File: src/rtl/sls_pkg.sv
// Shared types and constants for the load/store micro-sequencer:
// state encoding, entry-state codes, address-source encodings and the
// entry-code decoder used when a request is captured.
package sls_pkg;

   typedef enum logic [2:0] {
      IDLE = 3'd0,
      ADDR = 3'd1,
      XFER = 3'd2,
      WB   = 3'd3,
      DONE = 3'd4,
      ERR  = 3'd5
   } sls_state_e;

   // Entry-state codes produced by the addressing-mode encoder
   localparam logic [7:0] SLS_IMM_OFF  = 8'd16;
   localparam logic [7:0] SLS_IMM_POST = 8'd17;
   localparam logic [7:0] SLS_IMM_PRE  = 8'd19;
   localparam logic [7:0] SLS_REG_OFF  = 8'd21;
   localparam logic [7:0] SLS_REG_POST = 8'd22;
   localparam logic [7:0] SLS_REG_PRE  = 8'd23;
   localparam logic [7:0] SLS_MUL_RN   = 8'd30;
   localparam logic [7:0] SLS_MUL_RN4  = 8'd31;

   // addr_src encodings
   localparam logic [1:0] SRC_RN     = 2'd0;
   localparam logic [1:0] SRC_RN_OFF = 2'd1;
   localparam logic [1:0] SRC_RN_4   = 2'd2;
   localparam logic [1:0] SRC_MAR_4  = 2'd3;

   // Everything the sequencer needs to know about an operation, decoded once
   typedef struct packed {
      logic       legal;
      logic       mul;        // load/store multiple
      logic       wb_need;    // base write-back (multiples: filled from wback)
      logic       reg_off;    // register offset rather than immediate
      logic [1:0] first_src;  // address source for the first ADDR cycle
   } sls_op_t;

   function automatic sls_op_t sls_decode(input logic [7:0] code);
      sls_op_t op;
      op = '0;
      op.legal = 1'b1;
      case (code)
         SLS_IMM_OFF:  op.first_src = SRC_RN_OFF;
         SLS_IMM_POST: begin op.first_src = SRC_RN;     op.wb_need = 1'b1; end
         SLS_IMM_PRE:  begin op.first_src = SRC_RN_OFF; op.wb_need = 1'b1; end
         SLS_REG_OFF:  begin op.first_src = SRC_RN_OFF; op.reg_off = 1'b1; end
         SLS_REG_POST: begin op.first_src = SRC_RN;     op.reg_off = 1'b1; op.wb_need = 1'b1; end
         SLS_REG_PRE:  begin op.first_src = SRC_RN_OFF; op.reg_off = 1'b1; op.wb_need = 1'b1; end
         SLS_MUL_RN:   begin op.first_src = SRC_RN;     op.mul = 1'b1; end
         SLS_MUL_RN4:  begin op.first_src = SRC_RN_4;   op.mul = 1'b1; end
         default:      op.legal = 1'b0;
      endcase
      return op;
   endfunction

endpackage

File: src/rtl/sls_reg_picker.sv
// Combinational lowest-set-bit finder over the remaining register list.
module sls_reg_picker #(
   parameter int NREGS = 16
) (
   input  logic [NREGS-1:0] req_bits,
   output logic [3:0]       idx,
   output logic             any
);

   // Scan from the top down so the lowest set bit is the last one written
   always_comb begin
      idx = '0;
      any = 1'b0;
      for (int i = NREGS - 1; i >= 0; i--) begin
         if (req_bits[i]) begin
            idx = 4'(i);
            any = 1'b1;
         end
      end
   end

endmodule

File: src/rtl/sls_sequencer.sv
// Load/store micro-sequencer: runs MAR load, memory request with MFC
// handshake, destination load and base write-back for single and multiple
// transfers. Optional MFC timeout enabled by defining SLS_TIMEOUT_EN.
module sls_sequencer
   import sls_pkg::*;
#(
   parameter int CODE_W         = 8,
   parameter int NREGS          = 16,
   parameter int TIMEOUT_CYCLES = 255
) (
   input  logic              clk,
   input  logic              reset_n,
   input  logic              start,
   input  logic [CODE_W-1:0] entry_code,
   input  logic              is_load,
   input  logic              up,
   input  logic              wback,
   input  logic [NREGS-1:0]  reg_list,
   input  logic              mfc,
   output logic              busy,
   output logic              mar_ld,
   output logic [1:0]        addr_src,
   output logic              off_src,
   output logic              mem_req,
   output logic              mem_rw,
   output logic              rd_ld,
   output logic [3:0]        reg_idx,
   output logic              rn_wb,
   output logic              wb_src,
   output logic              done,
   output logic              err
);

   sls_state_e       state_reg, state_next;
   sls_op_t          op_reg, cap_op;
   logic             is_load_reg, up_reg, first_reg;
   logic [NREGS-1:0] list_reg, cur_bit;
   logic [3:0]       pick_idx;
   logic             pick_any, rest_any, tmo_hit, code_hi_zero;

   sls_reg_picker #(.NREGS(NREGS)) u_picker (
      .req_bits (list_reg),
      .idx      (pick_idx),
      .any      (pick_any)
   );

   // Decode the incoming code; bits above the 8-bit code space make it illegal
   assign code_hi_zero = ((entry_code >> 8) == '0);
   always_comb begin
      cap_op = sls_decode(8'(entry_code));
      cap_op.legal = cap_op.legal & code_hi_zero;
      if (cap_op.mul)
         cap_op.wb_need = wback;
   end

   assign cur_bit  = NREGS'(1) << pick_idx;
   assign rest_any = |(list_reg & ~cur_bit);

`ifdef SLS_TIMEOUT_EN
   logic [7:0] tmo_cnt_reg;

   // Count XFER cycles; any other state clears, so each XFER entry starts at 0
   always_ff @(posedge clk or negedge reset_n) begin
      if (!reset_n)
         tmo_cnt_reg <= '0;
      else if (state_reg != XFER)
         tmo_cnt_reg <= '0;
      else
         tmo_cnt_reg <= tmo_cnt_reg + 8'd1;
   end

   assign tmo_hit = (tmo_cnt_reg == 8'(TIMEOUT_CYCLES - 1));

   // up only steers the external address adder
   logic unused_ok;
   assign unused_ok = up_reg;
`else
   assign tmo_hit = 1'b0;

   // up only steers the external address adder; no timeout counter here
   logic unused_ok;
   assign unused_ok = up_reg ^ (TIMEOUT_CYCLES == 0);
`endif

   // State register
   always_ff @(posedge clk or negedge reset_n) begin
      if (!reset_n)
         state_reg <= IDLE;
      else
         state_reg <= state_next;
   end

   // Latch the operation in IDLE; consume list bits as each transfer completes
   always_ff @(posedge clk or negedge reset_n) begin
      if (!reset_n) begin
         op_reg      <= '0;
         is_load_reg <= 1'b0;
         up_reg      <= 1'b0;
         first_reg   <= 1'b0;
         list_reg    <= '0;
      end else if (state_reg == IDLE) begin
         if (start) begin
            op_reg      <= cap_op;
            is_load_reg <= is_load;
            up_reg      <= up;
            first_reg   <= 1'b1;
            list_reg    <= reg_list;
         end
      end else if (state_reg == XFER && mfc) begin
         first_reg <= 1'b0;
         if (op_reg.mul)
            list_reg <= list_reg & ~cur_bit;
      end
   end

   // Next-state logic
   always_comb begin
      state_next = state_reg;
      case (state_reg)
         IDLE: if (start) begin
            if (!cap_op.legal || (cap_op.mul && reg_list == '0))
               state_next = ERR;
            else
               state_next = ADDR;
         end
         ADDR: state_next = XFER;
         XFER: begin
            if (mfc) begin
               if (op_reg.mul && rest_any)
                  state_next = ADDR;
               else if (op_reg.wb_need)
                  state_next = WB;
               else
                  state_next = DONE;
            end else if (tmo_hit) begin
               state_next = ERR;
            end
         end
         WB:      state_next = DONE;
         DONE:    state_next = IDLE;
         ERR:     state_next = IDLE;
         default: state_next = IDLE;
      endcase
   end

   // Outputs decoded from state; off_src is driven where the offset is consumed
   always_comb begin
      busy     = (state_reg != IDLE);
      mar_ld   = 1'b0;
      addr_src = SRC_RN;
      off_src  = 1'b0;
      mem_req  = 1'b0;
      mem_rw   = 1'b0;
      rd_ld    = 1'b0;
      reg_idx  = '0;
      rn_wb    = 1'b0;
      wb_src   = 1'b0;
      done     = 1'b0;
      err      = 1'b0;
      case (state_reg)
         ADDR: begin
            mar_ld   = 1'b1;
            addr_src = first_reg ? op_reg.first_src : SRC_MAR_4;
            off_src  = op_reg.reg_off;
            reg_idx  = (op_reg.mul && pick_any) ? pick_idx : 4'd0;
         end
         XFER: begin
            mem_req  = 1'b1;
            mem_rw   = is_load_reg;
            rd_ld    = mfc & is_load_reg;
            reg_idx  = (op_reg.mul && pick_any) ? pick_idx : 4'd0;
         end
         WB: begin
            rn_wb    = 1'b1;
            wb_src   = op_reg.mul;
            off_src  = op_reg.reg_off;
         end
         DONE:    done = 1'b1;
         ERR:     err  = 1'b1;
         default: ;
      endcase
   end

endmodule
File: config.mk
export PLATFORM = asap7
export DESIGN_NAME = sls_sequencer
export DESIGN_NICKNAME = d
export VERILOG_FILES = /design/src/rtl/sls_pkg.sv /design/src/rtl/sls_reg_picker.sv /design/src/rtl/sls_sequencer.sv
export SDC_FILE = /design/constraint.sdc
export NUM_CORES = 1
export LEC_CHECK = 0
export BUFFER_PORTS_ARGS = -buffer_cell BUFx2_ASAP7_75t_R
export CAP_MARGIN = 20
export CORE_MARGIN = 2
export CORE_UTILIZATION = 31
export CORNER = BC
export CTS_CLUSTER_SIZE = 16
export DETAILED_ROUTE_END_ITERATION = 16
export PLACE_DENSITY_LB_ADDON = 0.08
export SYNTH_ARGS = -nofsm -noshare
export SYNTH_HDL_FRONTEND = slang
export SYNTH_SLANG_ARGS = --single-unit
File: constraint.sdc
# times in ps, capacitances in fF
create_clock -name clk -period 320 [get_ports clk]
set_input_delay 64 -clock clk [delete_from_list [all_inputs] [get_ports clk]]
set_output_delay 64 -clock clk [all_outputs]
set_load 10 [all_outputs]
==> results of run 1 <==
-- worst max-delay path, cell delays in order (launching register included) --
cell and delay (ps):
DFFASRHQNx1 68, AND4x1 42, INVx1 15, OR2x2 21, AO21x1 21, NOR2x1 9, BUFx2 26
-- cell usage in the layout, fill, tap and decap left out, drive strengths merged, types with 3 or more instances in the layout --
master / n
AO32: 8
OA21: 20
AND2: 16
AND3: 17
AND4: 7
DFFASRHQN: 26
NAND2: 14
OA22: 3
AOI21: 9
INV: 37
BUF: 53
OR4: 6
OR2: 4
OR3: 7
OA211: 3
OR5: 3
OAI21: 8
TIEHI: 26
AND5: 4
NOR2: 8
AO221: 3
AO21: 34
-- per-stage QoR --
| step | area, sq um | setup slack (ps) |
|---|---|---|
| finish | 37.3 | 10.6 |
| global placement | 37.0 | 39.9 |
| detailed placement | 37.0 | 39.9 |
| global route | 37.3 | 2.14 |
| floorplan | 32.0 | 51.8 |
| CTS | 37.3 | 11.5 |
-- final cells by class --
class	count	area [sq um]
tie cells	26	1.14
fillers	540	58.8
clock inverters	1	0.0729
inverters	36	1.57
multi-input cells	182	18.6
clock buffers	3	0.219
repair buffers	50	3.72
well taps	72	2.10
flip-flops and latches	26	9.86
-- power groups by stage --
stage,Sequential (mW),Combinational [mW],Clock [mW]
2_1_floorplan,0.246,0.512,0
3_3_place_gp,0.275,0.571,0
3_5_place_dp,0.275,0.568,0
4_1_cts,0.271,0.570,0.0571
5_1_grt,0.278,0.597,0.0606
6_report,0.271,0.569,0.0565
-- final timing paths --
path / end / cells past startpoint
worst min-delay path: is_load_reg / 1
worst min register to register: op_reg[0] / 1
worst max register to register: state_reg[1] / 8
worst max-delay path: reg_idx[2] / 6
min in group clk: list_reg[12] / 3
max in group asynchronous: list_reg[0] / 1
-- per-layer routing --
metal	up-vias	part of all wire, %	GRT usage, %
M1	1028	-	-
M2	1500	43	13.0
M3	187	43	9.44
M4	26	10	2.02
M5	0	2.8	1.20
M6	0	0	0
M7	-	0	0
-- cell families (layout without fill, tap and decap cells) --
kind of cell	Yosys count	count (layout)	synth area share (%)
other cells	1	26	0.142
fa+ha+maj	1	1	0.425
xor+xnor	1	1	0.519
simple gates	88	88	27.4
buf+inv	47	90	7.79
flops	26	26	31.9
compound gates	92	92	31.8
==> reports/qor.yml, run 1 <==
finalCriticalPeriod_ps: 309
cp.required_ps: 256
cts_tree: "done"
wl_per_cell_microns: 2.17
avgSynthCellArea_sq_um: 0.121
track_usage_pct: 5.26
p_sw_share_pct: 49.6
status: "complete, no violations"
yosysMostFrequentCell: "INVx1"
synth_commonest_cells: "36 x INVx1, 33 x AO21x1, 26 x DFFASRHQNx1"
p_clk_share_pct: 6.3
dieArea_sq_um: 196
n_antenna_cell: 0
slew-limit-headroom_pct: 70.8
finalCritPeriodShare_pct: 96.7
final_cells: 396
die_width_microns: 14.0
cts-root-buf: "BUFx2"
power_mw: 0.897
p_switching_mw: 0.445
post-route-util_pct: 38.8
layout-drive-gt1-share_pct: 32.1
r2r_setup_slack_ps: 33
tightest_slew_ps: 93.3
timing.fmax_mhz: 3230
m3_length_microns: 373
wl_microns: 858
end_kind: "primary output"
cp_max_fo: 9
vias_per_cell: 6.92
cts_hold_buf: 0
start_util_pct: 32.2
rsz0062_at_grt: "no"
wl_m2_microns: 371
yosysWarnings: 1
crit_type: "register to primary output"
p_int_mw: 0.452
syn2layout_area_growth_pct: 20.6
post-cts-setup-buffer-count: 0
core_sq_um: 96.1
clock_path_buffers: 2
num_rows: 36
startpoint: "list_reg[8]"
power_density_nw_per_um2: 24100
cp.arrival_ps: 245
overflow: 0
drc: 0
cts_sinks: 26
top_level_ports: 47
fin_worst_skew_ps: 3.81
ctsResizeCount: 0
seq_area_frac_synth_pct: 31.9
reg2reg_from: "list_reg[0]"
finalNetCount: 356
clock_latency_ps: 40
ir_drop_mv: 4.78
synth_area_sq_um: 30.9
dp.cells: 392
tns_ps: 0
largest_reg_flops: 16
fp.dieH_microns: 14.0
drt_iter0_markers: 102
hold_path_class: "input pin to async pin"
setup.worst_path.start_class: "register"
synth_flop_cell: "DFFASRHQNx1"
pwr-share-comb_pct: 63.5
finalSetupViolCount: 0
port_buffers: 45
gp_congestion: 0.567
grt_max_degree: 27
hold_ws_ps: 30.9
max_cap_viol_count: 0
via_count: 2741
synth-seq-cells: 26
synth_top_area_share_pct: 31.9
grt_pass1_wl_microns: 1340
leakage_nw: 18.4
synthTopCellsByArea: "DFFASRHQNx1 32%, AO21x1 9.3%, OA21x2 6.6%"
first_global_vias: 2400
ys_types: 34
yosysTopAreaCell: "DFFASRHQNx1"
firstDrtPassIters: 4
synthCells: 256
wl_m4_microns: 90
ant_nets: 0
seqPwrFrac_pct: 30.3
path_clk_slew_ps: 36
cts-buffers-inserted: 3
drv_slew: 0
hold_violations: 0
async_reset_ff_share_pct: 100
ctsHtreeMaxLevel: 1
hpwl_microns: 694
(Power assumes the default switching activity.)
==> run 2: changes to the inputs <==
clock period = 380 ps   (was 320 ps; I/O delays follow)
==> run 2 against run 1 <==
Clock-buffer cell count rose by 1. Worst hold slack improved by 8.2 ps. First-iteration DRC count is 7.8% lower. Critical path type unchanged. Largest power group unchanged. Highest routed layer unchanged.
==> reports/qor.yml, run 2 (synthesis gave the netlist of run 1 again) <==
layout-drive-gt1-share_pct: 31.3  # -0.85 points
crit_path_cell_trace: "INVx1 > AND3x1 > OA21x2 > OA21x2 > INVx1 > NOR2x1 > BUFx2"
firstDrtPassIters: 3  # -1
reg2reg_from: "list_reg[1]"
startpoint: "state_reg[0]"
ctsHtreeMaxLevel: 1  # unchanged
clock_path_buffers: 2  # unchanged
leakage_nw: 18.2  # -0.83%
gp_congestion: 0.574  # +1.2%
finalNetCount: 352  # -1.1%
ant_nets: 0  # unchanged
grt_pass1_wl_microns: 1340  # +0.22%
cp_slowest_cell: "DFFASRHQNx1"
num_rows: 36  # unchanged
first_global_vias: 2334  # -2.8%
track_usage_pct: 5.30  # +0.036 points
power_density_nw_per_um2: 20300  # -15%
finalCritPeriodShare_pct: 84.2
cts-buffers-inserted: 3  # unchanged
cp_max_fo: 6  # -3
hpwl_microns: 686  # -1.2%
finalSetupViolCount: 0  # unchanged
drv_slew: 0  # unchanged
cts_sinks: 26  # unchanged
die_width_microns: 14.0  # unchanged
timing.fmax_mhz: 3130
top_level_ports: 47  # unchanged
largest_reg_flops: 16  # unchanged
mostFrequentLayoutCells: "48 x BUFx2, 36 x INVx1, 33 x AO21x1"
ir_drop_mv: 4.24  # -11%
overflow: 0  # unchanged
cp.required_ps: 304  # +48 ps
cp.arrival_ps: 244  # about the same
start_util_pct: 32.2  # unchanged
m3_length_microns: 377  # +1.1%
hold_violations: 0  # unchanged
end_kind: "primary output"
vias_per_cell: 6.70  # -3.1%
wl_m4_microns: 80  # -11%
setup.worst_path.start_class: "register"
wl_microns: 870  # +1.4%
core_sq_um: 96.1  # unchanged
via_count: 2628  # -4.1%
post-cts-setup-buffer-count: 0  # unchanged
ctsResizeCount: 0  # unchanged
layout_commonest_cell: "BUFx2"
status: "complete, no violations"
tightest_slew_ps: 90.4  # -2.95 ps
port_buffers: 45  # unchanged
drt_iter0_markers: 94  # -7.8%
cts-root-buf: "BUFx2"
grt_max_degree: 27  # unchanged
cts_hold_buf: 0  # unchanged
fp.dieH_microns: 14.0  # unchanged
tns_ps: 0  # unchanged
holdCritStartpoint: "op_reg[0]"
crit_type: "register to primary output"
clock_latency_ps: 39  # about the same
wl_per_cell_microns: 2.22  # +2.4%
cpPeakStageDelay_ps: 57  # -11 ps
cts_tree: "done"
finalCriticalPeriod_ps: 320
fin_worst_skew_ps: 3.84  # +0.0280 ps
syn2layout_area_growth_pct: 19.8
wl_m2_microns: 394  # +6.2%
design_area_sq_um: 37.0  # -0.67%
n_antenna_cell: 0  # unchanged
slew-limit-headroom_pct: 71.8  # +0.92 points
max_cap_viol_count: 0  # unchanged
dieArea_sq_um: 196  # unchanged
drc: 0  # unchanged
rsz0062_at_grt: "no"
path_clk_slew_ps: 34  # -2 ps
hold_path_class: "register to register"
place_area_sq_um: 36.6  # -0.95%
[run 2: through the flow]
step	hold slack [ps]	setup WS [ps]	cells	total power [mW]	utilization, %
final	39.1	60.0	392	0.753	38.5
after global routing	40.5	49.2	392	0.784	38.5
after CTS	39.5	58.6	392	0.756	38.5
after detailed placement	38.6	91.0	388	0.700	38.1
after global placement	38.2	92.2	388	0.701	38.1
after floorplan	36.9	105	281	0.638	-
[run 2: layout make-up]
| type | instances | area (sq um) |
|---|---|---|
| clock buffer | 4 | 0.394 |
| fill | 542 | 59.0 |
| inverter | 36 | 1.57 |
| multi-input combinational | 182 | 18.6 |
| sequential | 26 | 9.86 |
| tap | 72 | 2.10 |
| tie | 26 | 1.14 |
| timing repair buffer | 46 | 3.37 |
[run 2: worst paths after layout]
check,cells past startpoint,to,slack [ps]
worst max-delay path,7,reg_idx[1],60
worst min-delay path,1,op_reg[0],39
max in group asynchronous,1,list_reg[9],312
min in group asynchronous,1,first_reg,45
worst max register to register,8,state_reg[1],87
worst min register to register,1,op_reg[0],39
[run 2: where the power goes]
group / total (mW) / internal, mW / switching [mW]
clock network: 0.0559 / 0.0228 / 0.0331
registers: 0.243 / 0.157 / 0.0858
logic: 0.454 / 0.201 / 0.253
[run 2: per-layer routing]
| layer | GRT usage (%) | part of all wire, % | vias up |
|---|---|---|---|
| M1 | - | - | 1020 |
| M2 | 13.3 | 45 | 1459 |
| M3 | 9.58 | 43 | 130 |
| M4 | 2.20 | 9.2 | 19 |
| M5 | 0.724 | 2.0 | 0 |
| M6 | 0 | 0 | 0 |
| M7 | 0 | 0 | - |
[run 2: critical path, delay by kind of cell (launching register included)]
kind | cells | cell delay [ps]
compound gates | 2 | 43
buf+inv | 3 | 61
flops | 1 | 57
simple gates | 2 | 42
==> run 3: changes to the inputs <==
clock period = 260 ps   (was 380 ps; I/O delays follow)
==> run 3 against run 2 <==
The run now ends with setup timing unresolved. Clock power rose by 27%. Clock-buffer cell count fell by 1. First-iteration DRC count down 37%. Worst hold slack worse by 21 ps. Global-route usage up 0.33 points. Critical path depth unchanged. Sequential power is 22% higher. Combinational power is 110% higher. Sequential share of layout area is 3.1 points lower. Design area is 13% higher. Via count rose by 11%. Highest routed layer unchanged.
==> reports/qor.yml, run 3 (synthesis gave the netlist of run 1 again) <==
status: "complete, but fails checks"
violations: "setup timing"
core_sq_um: 96.1  # unchanged
timing.fmax_mhz: 3740
firstDrtPassIters: 3  # unchanged
cts_sinks: 26  # unchanged
fp.dieH_microns: 14.0  # unchanged
m3_length_microns: 415  # +10%
ant_nets: 0  # unchanged
track_usage_pct: 5.63  # +0.33 points
crit_path_cell_trace: "BUFx3 > AND4x1 > NAND2x2 > OA21x2 > INVx2 > NOR2x1 > BUFx6f"
cp_slowest_cell: "DFFASRHQNx1"
ir_drop_mv: 7.24  # +71%
gp_congestion: 0.570  # -0.54%
hpwl_microns: 730  # +6.5%
seqPwrFrac_pct: 22.6  # -9.7 points
largest_reg_flops: 16  # unchanged
crit_family: "simple AND/OR/NAND/NOR gates"
pwr-share-comb_pct: 72.0  # +12 points
mostFrequentLayoutCells: "45 x BUFx3, 44 x BUFx2, 34 x INVx1"
design_area_sq_um: 41.8  # +13%
cp.arrival_ps: 215  # -29 ps
top_level_ports: 47  # unchanged
crit_type: "register to primary output"
cts_tree: "done"
hold_violations: 0  # unchanged
n_antenna_cell: 0  # unchanged
p_int_mw: 0.709  # +86%
power_mw: 1.31  # +74%
grt_pass1_wl_microns: 1420  # +5.8%
p_switching_mw: 0.603  # +62%
wl_m4_microns: 76  # -5.0%
power_density_nw_per_um2: 31400  # +54%
overflow: 0  # unchanged
end_kind: "primary output"
layout-drive-gt1-share_pct: 43.2  # +12 points
hold_path_class: "input pin to async pin"
slew-limit-headroom_pct: 71.4  # -0.39 points
finalNetCount: 398  # +13%
dp_slack_ps: 5.03  # -86.0 ps
syn2layout_area_growth_pct: 35.3
path_clk_slew_ps: 37  # +3 ps
p_clk_share_pct: 5.4  # -2.0 points
wl_microns: 918  # +5.5%
drc: 0  # unchanged
cts-root-buf: "BUFx2"
drv_slew: 0  # unchanged
num-fill-cells: 545  # +0.55%
rsz0062_at_grt: "yes"
dp.cells: 412  # +6.2%
cp.required_ps: 208  # -96 ps
layout_commonest_cell: "BUFx3"
vias_per_cell: 6.67  # -0.52%
via_count: 2921  # +11%
p_sw_share_pct: 46.0  # -3.4 points
cpPeakStageDelay_ps: 50  # -7 ps
clock_path_buffers: 2  # unchanged
tightest_slew_ps: 91.6  # +1.26 ps
grt_max_degree: 27  # unchanged
fin_ws_ps: -7.46  # -67.5 ps
leakage_nw: 23.0  # +26%
setup.worst_path.start_class: "register"
cp_max_fo: 9  # +3
finalSetupViolCount: 5  # +5
wl_m2_microns: 401  # +1.8%
port_buffers: 45  # unchanged
cts-buffers-inserted: 3  # unchanged
finalCritPeriodShare_pct: 103
fin_worst_skew_ps: 4.69  # +0.849 ps
place_area_sq_um: 38.9  # +6.2%
wl_per_cell_microns: 2.10  # -5.6%
routed.top_layer: "M5"
dieArea_sq_um: 196  # unchanged
start_util_pct: 32.2  # unchanged
max_cap_viol_count: 0  # unchanged
clock_latency_ps: 40  # +2 ps
first_global_vias: 2607  # +12%
worst-path-buf-inv: 3  # unchanged
finalCriticalPeriod_ps: 267
die_width_microns: 14.0  # unchanged
num_rows: 36  # unchanged
drt_iter0_markers: 59  # -37%
ctsHtreeMaxLevel: 1  # unchanged
final_cells: 438  # +12%
==> run 3: final cells by class <==
type	instances	area [sq um]	share of cell area (%)
clock buffers	3	0.219	0.523
clock inverters	1	0.0729	0.174
inverters	36	1.60	3.84
multi-input cells	182	19.0	45.5
flip-flops and latches	26	9.86	23.6
well taps	72	2.10	5.02
tie cells	26	1.14	2.72
repair buffers	92	7.80	18.7
==> run 3: path summary, 6_finish.rpt <==
check,startpoint,end,slack (ps),cells past startpoint
min in group clk,reg_list[12],list_reg[12],20,3
worst max register to register,list_reg[5],state_reg[1],-4,9
worst min-delay path,reset_n,is_load_reg,18,1
max in group asynchronous,reset_n,list_reg[6],218,1
worst max-delay path,list_reg[3],reg_idx[2],-7,7
worst min register to register,op_reg[0],op_reg[0],39,1
==> run 3: metal layers <==
metal / up-vias / global-route usage, %
M1: 1112 / -
M2: 1620 / 13.5
M3: 165 / 10.7
M4: 24 / 1.82
M5: 0 / 1.32
M6: 0 / 0
M7: - / 0
==> run 3: power groups by stage <==
stage | sequential [mW] | combinational (mW) | clock (mW)
2_1_floorplan | 0.304 | 0.632 | 0
3_3_place_gp | 0.313 | 0.825 | 0
6_report | 0.296 | 0.945 | 0.0708
4_1_cts | 0.296 | 0.920 | 0.0717
5_1_grt | 0.301 | 0.981 | 0.0758
3_5_place_dp | 0.313 | 0.822 | 0
==> run 3: worst reg2reg max path, stage delays in order, from the launching register on <==
cell,delay [ps]
DFFASRHQNx1,56
BUFx3,20
AND2x2,15
OR4x1,30
OAI21x1,13
BUFx3,16
AND5x1,33
OA22x2,19
AND5x2,32
OA21x2,18
==> run 3: timing repair <==
action | 4_1_cts | 5_1_grt
hold buffers | 0 | 0
endpoints found under the hold margin | 0 | 0
setup buffers | 19 | 3
gates cloned | 0 | 0
gates resized for setup | 17 | 6
endpoints found under the setup margin | 4 | 7
pin swaps | 8 | 5
==> run 3: through the flow <==
step / utilization, % / setup TNS [ps] / hold slack (ps)
after detailed placement: 40.5 / 0 / 38.5
after CTS: 43.1 / -25.1 / 19.3
after global routing: 43.5 / -56.6 / 17.5
after global placement: 40.5 / 0 / 38.4
final: 43.5 / -27.6 / 18.2
after floorplan: - / 0 / 35.1
